**src/rtl/steer_queue_pkg.sv**
```systemverilog
// steer_queue_pkg: shared definitions for the dual-issue steering queue.
//   - INST_WIDTH_DEFAULT : default instruction width
//   - OP_CODE_*          : opcodes that classify as branch-pipe work
//   - NOP_INSTRUCTION    : filler placed on unused issue slots
//   - pipe_t             : pipe class of an instruction (branch, memory, either)
package steer_queue_pkg;

    localparam int INST_WIDTH_DEFAULT = 32;

    // Compare/test opcodes live in the 00xxxx and 01xxxx groups; every
    // other opcode in those groups can go to either pipe.
    localparam logic [5:0] OP_CODE_CMP   = 6'b000101;
    localparam logic [5:0] OP_CODE_TEST  = 6'b000110;
    localparam logic [5:0] OP_CODE_CMPI  = 6'b010101;
    localparam logic [5:0] OP_CODE_TESTI = 6'b010110;

    localparam logic [INST_WIDTH_DEFAULT-1:0] NOP_INSTRUCTION = '0;

    localparam int PIPE_BITS = 2;

    typedef enum logic [PIPE_BITS-1:0] {
        PIPE_DONT_CARE = 2'd0,
        PIPE_BRANCH    = 2'd1,
        PIPE_MEMORY    = 2'd2
    } pipe_t;

endpackage

```
**src/rtl/steer_queue_if.sv**
```systemverilog
// steer_queue_if: fetch-side and issue-side signals of the steering queue.
//   Fetch side : fetch_inst0 (older), fetch_inst1 (younger), fetch_valid[1:0],
//                fetch_ready (queue has room for a full pair).
//   Issue side : slot0_* (branch pipe), slot1_* (memory pipe), first
//                (1 = slot1 holds the older instruction), issue_ready.
// Handshake: a fetch pair is taken on a clock edge where fetch_ready and
// fetch_valid[0] are both high (lane1 only if fetch_valid[1]); the valid
// issue slots are consumed on a clock edge where issue_ready is high.
// Slot outputs are presented whether or not issue_ready is high.
interface steer_queue_if #(
    parameter int INST_WIDTH = 32
);
    logic [INST_WIDTH-1:0] fetch_inst0;
    logic [INST_WIDTH-1:0] fetch_inst1;
    logic [1:0]            fetch_valid;
    logic                  fetch_ready;
    logic                  issue_ready;
    logic [INST_WIDTH-1:0] slot0_inst;
    logic                  slot0_valid;
    logic [INST_WIDTH-1:0] slot1_inst;
    logic                  slot1_valid;
    logic                  first;

    // Queue side.
    modport slave (
        input  fetch_inst0, fetch_inst1, fetch_valid, issue_ready,
        output fetch_ready, slot0_inst, slot0_valid, slot1_inst, slot1_valid, first
    );

    // Fetch unit / execution pipes side.
    modport master (
        output fetch_inst0, fetch_inst1, fetch_valid, issue_ready,
        input  fetch_ready, slot0_inst, slot0_valid, slot1_inst, slot1_valid, first
    );
endinterface

```
**src/rtl/steer_classify.sv**
```systemverilog
// steer_classify: maps a 6-bit opcode to the pipe it must issue on.
//   opcode : instruction opcode field
//   pipe   : PIPE_BRANCH, PIPE_MEMORY or PIPE_DONT_CARE
module steer_classify
    import steer_queue_pkg::*;
(
    input  logic [5:0] opcode,
    output pipe_t      pipe
);

    always_comb begin
        pipe = PIPE_DONT_CARE;
        case (opcode[5:4])
            2'b00: if (opcode == OP_CODE_CMP || opcode == OP_CODE_TEST) pipe = PIPE_BRANCH;
            2'b01: if (opcode == OP_CODE_CMPI || opcode == OP_CODE_TESTI) pipe = PIPE_BRANCH;
            2'b10: pipe = PIPE_MEMORY;
            default: pipe = PIPE_BRANCH;
        endcase
    end

endmodule

```
**src/rtl/steer_queue.sv**
```systemverilog
// steer_queue: in-order instruction queue that steers up to two head
// instructions per cycle onto the branch pipe (slot0) and memory pipe (slot1).
//   clk, rst_n     : clock, asynchronous active-low reset
//   bus            : steer_queue_if.slave (fetch push and issue slots)
//   flush          : discard the whole queue; wins over push and pop
//   conflict_count : saturating count of cycles where a pipe conflict held
//                    the younger head instruction back
module steer_queue
    import steer_queue_pkg::*;
#(
    parameter int INST_WIDTH = INST_WIDTH_DEFAULT,
    parameter int OPCODE_MSB = 31,
    parameter int OPCODE_LSB = 26,
    parameter int DEPTH      = 8,
    parameter int CNT_WIDTH  = 16
) (
    input  logic                 clk,
    input  logic                 rst_n,
    steer_queue_if.slave         bus,
    input  logic                 flush,
    output logic [CNT_WIDTH-1:0] conflict_count
);

    localparam int PTR_W = $clog2(DEPTH);
    localparam int CNT_W = PTR_W + 1;
    localparam logic [INST_WIDTH-1:0] NOP = INST_WIDTH'(NOP_INSTRUCTION);

    logic [INST_WIDTH-1:0] mem [DEPTH];
    logic [PTR_W-1:0]      rd_ptr;
    logic [PTR_W-1:0]      wr_ptr;
    logic [CNT_W-1:0]      count;

    logic [INST_WIDTH-1:0] h0, h1;
    logic                  h0_valid, h1_valid;
    pipe_t                 c0, c1;

    logic [INST_WIDTH-1:0] slot0_inst, slot1_inst;
    logic                  slot0_valid, slot1_valid, first;
    logic [1:0]            issue_n;

    logic                  fetch_ready;
    logic                  push_en, pop_en, conflict;
    logic [1:0]            push_n, pop_n;

    // Pointer arithmetic at PTR_W bits wraps modulo DEPTH for free.
    assign h0       = mem[rd_ptr];
    assign h1       = mem[rd_ptr + PTR_W'(1)];
    assign h0_valid = (count != '0);
    assign h1_valid = (count >= CNT_W'(2));

    steer_classify u_class0 (.opcode(h0[OPCODE_MSB:OPCODE_LSB]), .pipe(c0));
    steer_classify u_class1 (.opcode(h1[OPCODE_MSB:OPCODE_LSB]), .pipe(c1));

    // Issue selection. A younger instruction is held (not issued) when it
    // needs the same pipe as the older one.
    always_comb begin
        slot0_inst  = NOP;
        slot1_inst  = NOP;
        slot0_valid = 1'b0;
        slot1_valid = 1'b0;
        first       = 1'b0;
        issue_n     = 2'd0;
        if (h0_valid) begin
            case (c0)
                PIPE_BRANCH: begin
                    slot0_inst  = h0;
                    slot0_valid = 1'b1;
                    issue_n     = 2'd1;
                    if (h1_valid && c1 != PIPE_BRANCH) begin
                        slot1_inst  = h1;
                        slot1_valid = 1'b1;
                        issue_n     = 2'd2;
                    end
                end
                PIPE_MEMORY: begin
                    slot1_inst  = h0;
                    slot1_valid = 1'b1;
                    first       = 1'b1;
                    issue_n     = 2'd1;
                    if (h1_valid && c1 != PIPE_MEMORY) begin
                        slot0_inst  = h1;
                        slot0_valid = 1'b1;
                        issue_n     = 2'd2;
                    end
                end
                default: begin
                    slot0_inst  = h0;
                    slot0_valid = 1'b1;
                    issue_n     = 2'd1;
                    if (h1_valid) begin
                        issue_n     = 2'd2;
                        slot1_valid = 1'b1;
                        if (c1 == PIPE_BRANCH) begin
                            slot0_inst = h1;
                            slot1_inst = h0;
                            first      = 1'b1;
                        end else begin
                            slot1_inst = h1;
                        end
                    end
                end
            endcase
        end
    end

    // Room for a full pair, judged on registered count only (no pop credit).
    assign fetch_ready = (count <= CNT_W'(DEPTH - 2));
    assign push_en     = fetch_ready & bus.fetch_valid[0] & ~flush;
    assign push_n      = push_en ? (bus.fetch_valid[1] ? 2'd2 : 2'd1) : 2'd0;
    assign pop_en      = bus.issue_ready & ~flush;
    assign pop_n       = pop_en ? issue_n : 2'd0;
    assign conflict    = pop_en & h1_valid & (issue_n == 2'd1);

    // Storage carries no reset: an entry is only visible once count covers it.
    always_ff @(posedge clk) begin
        if (push_en) begin
            mem[wr_ptr] <= bus.fetch_inst0;
            if (bus.fetch_valid[1]) mem[wr_ptr + PTR_W'(1)] <= bus.fetch_inst1;
        end
    end

    always_ff @(posedge clk or negedge rst_n) begin
        if (!rst_n) begin
            rd_ptr <= '0;
            wr_ptr <= '0;
            count  <= '0;
        end else if (flush) begin
            rd_ptr <= '0;
            wr_ptr <= '0;
            count  <= '0;
        end else begin
            rd_ptr <= rd_ptr + PTR_W'(pop_n);
            wr_ptr <= wr_ptr + PTR_W'(push_n);
            count  <= count + CNT_W'(push_n) - CNT_W'(pop_n);
        end
    end

    // Flush does not clear the counter; it is a long-lived statistic.
    always_ff @(posedge clk or negedge rst_n) begin
        if (!rst_n) begin
            conflict_count <= '0;
        end else if (conflict && conflict_count != '1) begin
            conflict_count <= conflict_count + CNT_WIDTH'(1);
        end
    end

    assign bus.fetch_ready = fetch_ready;
    assign bus.slot0_inst  = slot0_inst;
    assign bus.slot0_valid = slot0_valid;
    assign bus.slot1_inst  = slot1_inst;
    assign bus.slot1_valid = slot1_valid;
    assign bus.first       = first;

endmodule

```
**src/flat_wrapper.sv**
```systemverilog
// flat-port wrapper written by rule: the top's interface ports become plain ports
module steer_queue_flat import steer_queue_pkg::*;
#(
    parameter int INST_WIDTH = INST_WIDTH_DEFAULT,
    parameter int OPCODE_MSB = 31,
    parameter int OPCODE_LSB = 26,
    parameter int DEPTH      = 8,
    parameter int CNT_WIDTH  = 16
)
  (clk, rst_n, flush, conflict_count, bus_fetch_inst0, bus_fetch_inst1, bus_fetch_valid, bus_issue_ready, bus_fetch_ready, bus_slot0_inst, bus_slot0_valid, bus_slot1_inst, bus_slot1_valid, bus_first);
  steer_queue_if #(.INST_WIDTH(INST_WIDTH)) bus_i ();
  input  logic clk;
  input  logic rst_n;
  input  logic flush;
  output logic [CNT_WIDTH-1:0] conflict_count;
  input wire logic [$bits(bus_i.fetch_inst0)-1:0] bus_fetch_inst0;
  input wire logic [$bits(bus_i.fetch_inst1)-1:0] bus_fetch_inst1;
  input wire logic [$bits(bus_i.fetch_valid)-1:0] bus_fetch_valid;
  input wire logic [$bits(bus_i.issue_ready)-1:0] bus_issue_ready;
  output wire logic [$bits(bus_i.fetch_ready)-1:0] bus_fetch_ready;
  output wire logic [$bits(bus_i.slot0_inst)-1:0] bus_slot0_inst;
  output wire logic [$bits(bus_i.slot0_valid)-1:0] bus_slot0_valid;
  output wire logic [$bits(bus_i.slot1_inst)-1:0] bus_slot1_inst;
  output wire logic [$bits(bus_i.slot1_valid)-1:0] bus_slot1_valid;
  output wire logic [$bits(bus_i.first)-1:0] bus_first;
  assign bus_i.fetch_inst0 = bus_fetch_inst0;
  assign bus_i.fetch_inst1 = bus_fetch_inst1;
  assign bus_i.fetch_valid = bus_fetch_valid;
  assign bus_i.issue_ready = bus_issue_ready;
  assign bus_fetch_ready = bus_i.fetch_ready;
  assign bus_slot0_inst = bus_i.slot0_inst;
  assign bus_slot0_valid = bus_i.slot0_valid;
  assign bus_slot1_inst = bus_i.slot1_inst;
  assign bus_slot1_valid = bus_i.slot1_valid;
  assign bus_first = bus_i.first;
  steer_queue #(.INST_WIDTH(INST_WIDTH), .OPCODE_MSB(OPCODE_MSB), .OPCODE_LSB(OPCODE_LSB), .DEPTH(DEPTH), .CNT_WIDTH(CNT_WIDTH)) u_core (.clk(clk), .rst_n(rst_n), .bus(bus_i), .flush(flush), .conflict_count(conflict_count));
endmodule
```
**config.mk**
```make
export PLATFORM = asap7
export DESIGN_NAME = steer_queue_flat
export DESIGN_NICKNAME = d
export VERILOG_FILES = /design/src/rtl/steer_queue_pkg.sv /design/src/rtl/steer_queue_if.sv /design/src/rtl/steer_classify.sv /design/src/rtl/steer_queue.sv /design/src/flat_wrapper.sv
export SDC_FILE = /design/constraint.sdc
export NUM_CORES = 1
export LEC_CHECK = 0
export BUFFER_PORTS_ARGS = -buffer_cell BUFx2_ASAP7_75t_R
export CORE_MARGIN = 1
export CORE_UTILIZATION = 45
export CORNER = TC
export CTS_CLUSTER_DIAMETER = 8
export DETAILED_ROUTE_END_ITERATION = 10
export GPL_TIMING_DRIVEN = 1
export PLACE_DENSITY = 0.73
export SLEW_MARGIN = 40
export SYNTH_ARGS = -nofsm -noshare
export SYNTH_HDL_FRONTEND = slang
export SYNTH_HIERARCHICAL = 1
export SYNTH_MINIMUM_KEEP_SIZE = 0
export SYNTH_SLANG_ARGS = --single-unit
```
**constraint.sdc**
```tcl
# times in ps, capacitances in fF
create_clock -name clk -period 710 [get_ports clk]
set_input_delay 106.5 -clock clk [delete_from_list [all_inputs] [get_ports clk]]
set_output_delay 106.5 -clock clk [all_outputs]
set_load 0.5 [all_outputs]
```
==> impl_summary.txt <==
----------------------------------------------------
[Run status]
  Status ... finished clean

[Synthesis]
  Cell area after technology mapping ... between 200 and 300 sq um
  Fraction of registers with async set/reset ... 0.0922
  Area fraction of the dominant cell type after synthesis ... 0.283
  Most area-hungry cell type in the Yosys netlist ... DFFHQNx1_ASAP7_75t_R
  Top cells by area, synth ... DFFHQNx1_ASAP7_75t_R, AO21x1_ASAP7_75t_R, OA211x2_ASAP7_75t_R
  Most used standard cell by instance count after synthesis ... DFFHQNx1_ASAP7_75t_R
  Number of standard cells after synthesis ... 2146
  Post-synthesis area per instance ... approximately 0.12 sq um
  Count of yosys warnings during synthesis ... 35
  Top post-synthesis cells by count ... DFFHQNx1_ASAP7_75t_R, INVx1_ASAP7_75t_R, AO21x1_ASAP7_75t_R
  Number of synthesized register bits ... 282
  Predominant post-synthesis flop cell ... DFFHQNx1_ASAP7_75t_R
  Unique masters post-synth ... 43
  Post-synthesis sequential area ratio ... 0.321

[Global route]
  Total grt overflow ... 0
  Maximum number of pins on one net before global-route repair ... 115
  Gr usage total ... 0.130
  Global-route wire length before repair ... about 11000 um
  Vias in the first global route ... roughly 19000

[Clock tree]
  Clock-pin slew of the registers on the worst-case setup and hold paths ... 18 ps
  Number of buffers on the longest clock path ... 3
  CTS tree ... built
  Hold buffer count at cts ... 0
  Number of clock buffers inserted by TritonCTS ... 20
  Clock insertion delay at the later pin of the skew report ... about 93 ps
  Root cell of the clock tree ... BUFx8_ASAP7_75t_R
  Number of sinks driven by the clock tree ... 282
  Maximum level of the CTS H-tree ... 1

[Placed design]
  Placed inst area ... 270 sq um
  HPWL after detailed placement ... around 4800 um
  Final RePlAce weighted congestion ... 0.593
  Number of buffers inserted by port buffering ... between 150 and 200
  Cell count after placement ... 2336

[Power]
  Worst ir drop on vdd ... 0.00371 V
  Power Density ... 10500 nW/um^2
  Static Leakage ... 263 nW

[Timing]
  Post-route fraction of the period consumed by the critical path ... 0.990
  RSZ-0062 raised after global routing ... true
  Fin Setup TNS ... 0 ps
  Number of failing hold endpoints at the final stage ... 0
  Max_slew headroom ... 0.407
  Number of max-slew violations in the final report ... 0
  Skew final ... 9.59 ps
  Post-layout minimum cycle time ... 703 ps
  Slew at the pin with the worst max-slew slack ... between 150 and 200 ps
  Count of final setup violators ... 0
  Max Clk Rate ... around 1400 MHz

[Worst setup path]
  CP Max Fanout ... 46
  Category of the most critical setup path ... reg2out
  Data arrival time of the critical path ... 597 ps
  Longest individual stage delay on the worst path ... 63 ps
  Most common cell on crit path ... OR3x1_ASAP7_75t_R
  Crit path max-delay cell type ... DFFASRHQNx1_ASAP7_75t_R
  Element type at the critical path start ... register
  Worst Path Required ... 604 ps
  Type of destination of the critical path ... output port
  Cell breakdown of the critical path ... BUFx6f, BUFx3, BUFx16f, OA211x2, OR3x1, OA21x2, XOR2x1, AO32x1, INVx2, OR3x1, OR3x1, NAND2x2, BUFx6f, AO22x1, AND2x2, BUFx2

[Final layout]
  Area of the multi-input gates ... ~150 sq um
  Area added between synthesis and finish ... 8.06%
  Layout Cells excl Fill ... 2400
  Fill cells ... 2799
  Antenna Cells ... 0
  Fraction of final layout cells with drive strength greater than 1 ... 0.370
  Number of nets in the layout ... 2282
  Finished Cell Area ... approximately 280 sq um
  Storage cell area ... 84.5 sq um

[Route]
  Detailed Route Iter0 Violations ... approximately 740
  Total iterations of the first detailed-routing run ... 4
  Routed wire per std cell ... approximately 3.2 um
  Mean number of vias per cell ... a little over 9
  Antenna Nets Post-Route ... 0
  Drt total wl ... 7740 um
  Via count ... 21900
  Number of remaining DRC errors ... 0

[Die]
  Die outline height ... 26.2 um
  Area of the core region ... 580 sq um
  Number of placed I/O pins ... 154
  Die extent in x ... 26.2 um
  Die footprint ... 687 sq um
  Effective utilization at floorplan ... 0.455
  Number of core rows ... 89

[Flow run]
  Number of violations of the max-capacitance limit ... 0

[Min path]
  Worst hold path class ... in2async

----------------------------------------------------
[kinds of logic (layout without fill, tap and decap cells)]
| logic type | after synthesis | count (layout) | synth area share |
|---|---|---|---|
| other | 1 | 26 | 0.000166 |
| buffers and inverters | 455 | 506 | 0.102 |
| AND/OR/NAND/NOR | 506 | 506 | 0.171 |
| AO/OA/AOI/OAI | 881 | 881 | 0.393 |
| flip-flops | 282 | 282 | 0.321 |
| adder cells (fa/ha/maj) | 5 | 5 | 0.00359 |
| XOR/XNOR | 16 | 16 | 0.00984 |
[worst max-delay path: cells and delay by family, from the launching register on]
family,cells,cell delay [ps]
AND/OR/NAND/NOR,5,146
buffers and inverters,6,132
AO/OA/AOI/OAI,4,129
flip-flops,1,63
XOR/XNOR,1,16
[metrics by stage]
step | hold slack, ps | worst slack, ps | power, mW | util
floorplan | 51.4 | 84.1 | 2.22 | -
global placement | 53.0 | 48.4 | 2.49 | 0.463
detailed placement | 54.3 | 43.4 | 2.51 | 0.465
CTS | 28.8 | 0.317 | 2.92 | 0.485
global route | 29.7 | -3.68 | 3.07 | 0.491
finish | 32.0 | 6.90 | 2.98 | 0.491
[layout make-up]
class / count / share of cell area
Clock buffer: 26 / 0.0235
Clock inverter: 10 / 0.00778
Inverter: 243 / 0.0376
Multi-Input combinational cell: 1408 / 0.535
Sequential cell: 282 / 0.297
Tap cell: 178 / 0.0182
Tie cell: 26 / 0.00399
Timing Repair Buffer: 227 / 0.0772
[what timing repair did]
item | CTS | global route
setup endpoints to repair | 65 | 64
setup buffers | 8 | 7
cloned | 4 | 3
pin swaps | 0 | 5
gates resized for setup | 16 | 17
[sequential cells by signal (all words and copies together), names as in the netlist]
signal / cells
u_core/conflict_count: 16
u_core/count: 4
u_core/mem: 256
u_core/rd_ptr: 3
u_core/wr_ptr: 3
[where the power goes]
part	internal (mW)	leakage, nW	switching (mW)
combinational	0.940	189	0.756
sequential	0.741	61.4	0.132
clock	0.209	12.3	0.203
[placed cells by master (no fill, tap or decap), types with 3 or more instances in the layout]
cell type                count
AND2x2_ASAP7_75t_R          91
AND3x1_ASAP7_75t_R          29
AND4x1_ASAP7_75t_R           4
AND5x1_ASAP7_75t_R           3
AO21x1_ASAP7_75t_R         230
AO221x1_ASAP7_75t_R         60
AO222x2_ASAP7_75t_R         64
AO22x1_ASAP7_75t_R          63
AO32x1_ASAP7_75t_R          34
AOI211x1_ASAP7_75t_R        13
AOI21x1_ASAP7_75t_R         29
AOI221x1_ASAP7_75t_R        11
BUFx16f_ASAP7_75t_R         25
BUFx2_ASAP7_75t_R          158
BUFx24_ASAP7_75t_R           4
BUFx3_ASAP7_75t_R           37
BUFx4f_ASAP7_75t_R           6
BUFx6f_ASAP7_75t_R          16
BUFx8_ASAP7_75t_R            3
DFFASRHQNx1_ASAP7_75t_R     26
DFFHQNx1_ASAP7_75t_R       256
FAx1_ASAP7_75t_R             4
INVx1_ASAP7_75t_R          240
INVx2_ASAP7_75t_R            3
NAND2x1_ASAP7_75t_R        162
NAND3x1_ASAP7_75t_R          4
NOR2x1_ASAP7_75t_R         120
OA211x2_ASAP7_75t_R        149
OA21x2_ASAP7_75t_R         164
OA22x2_ASAP7_75t_R          48
OAI21x1_ASAP7_75t_R          5
OAI22x1_ASAP7_75t_R          6
OR2x2_ASAP7_75t_R           16
OR3x1_ASAP7_75t_R           59
OR4x1_ASAP7_75t_R            8
OR5x1_ASAP7_75t_R            3
TIEHIx1_ASAP7_75t_R         26
XNOR2x2_ASAP7_75t_R         12
[path summary, 6_finish.rpt]
check / from / endpoint / slack [ps] / cells past startpoint
worst min register to register: u_core/mem[3][3] / u_core/mem[3][3] / 54 / 1
worst min-delay path: rst_n / u_core/conflict_count[11] / 32 / 1
worst max-delay path: u_core/rd_ptr[2] / bus_slot0_inst[13] / 7 / 16
worst max register to register: u_core/rd_ptr[2] / u_core/count[2] / 69 / 17
min in group clk: flush / u_core/wr_ptr[1] / 35 / 2
max in group asynchronous: rst_n / u_core/rd_ptr[1] / 643 / 1
[layer usage]
metal  wire length (um)  track usage
M7                    0            0
M6                    4            0
M5                  213       0.0237
M4                 1400       0.0485
M3                 3570        0.254
M2                 2560        0.306
Power figures use the tool's default switching activity.
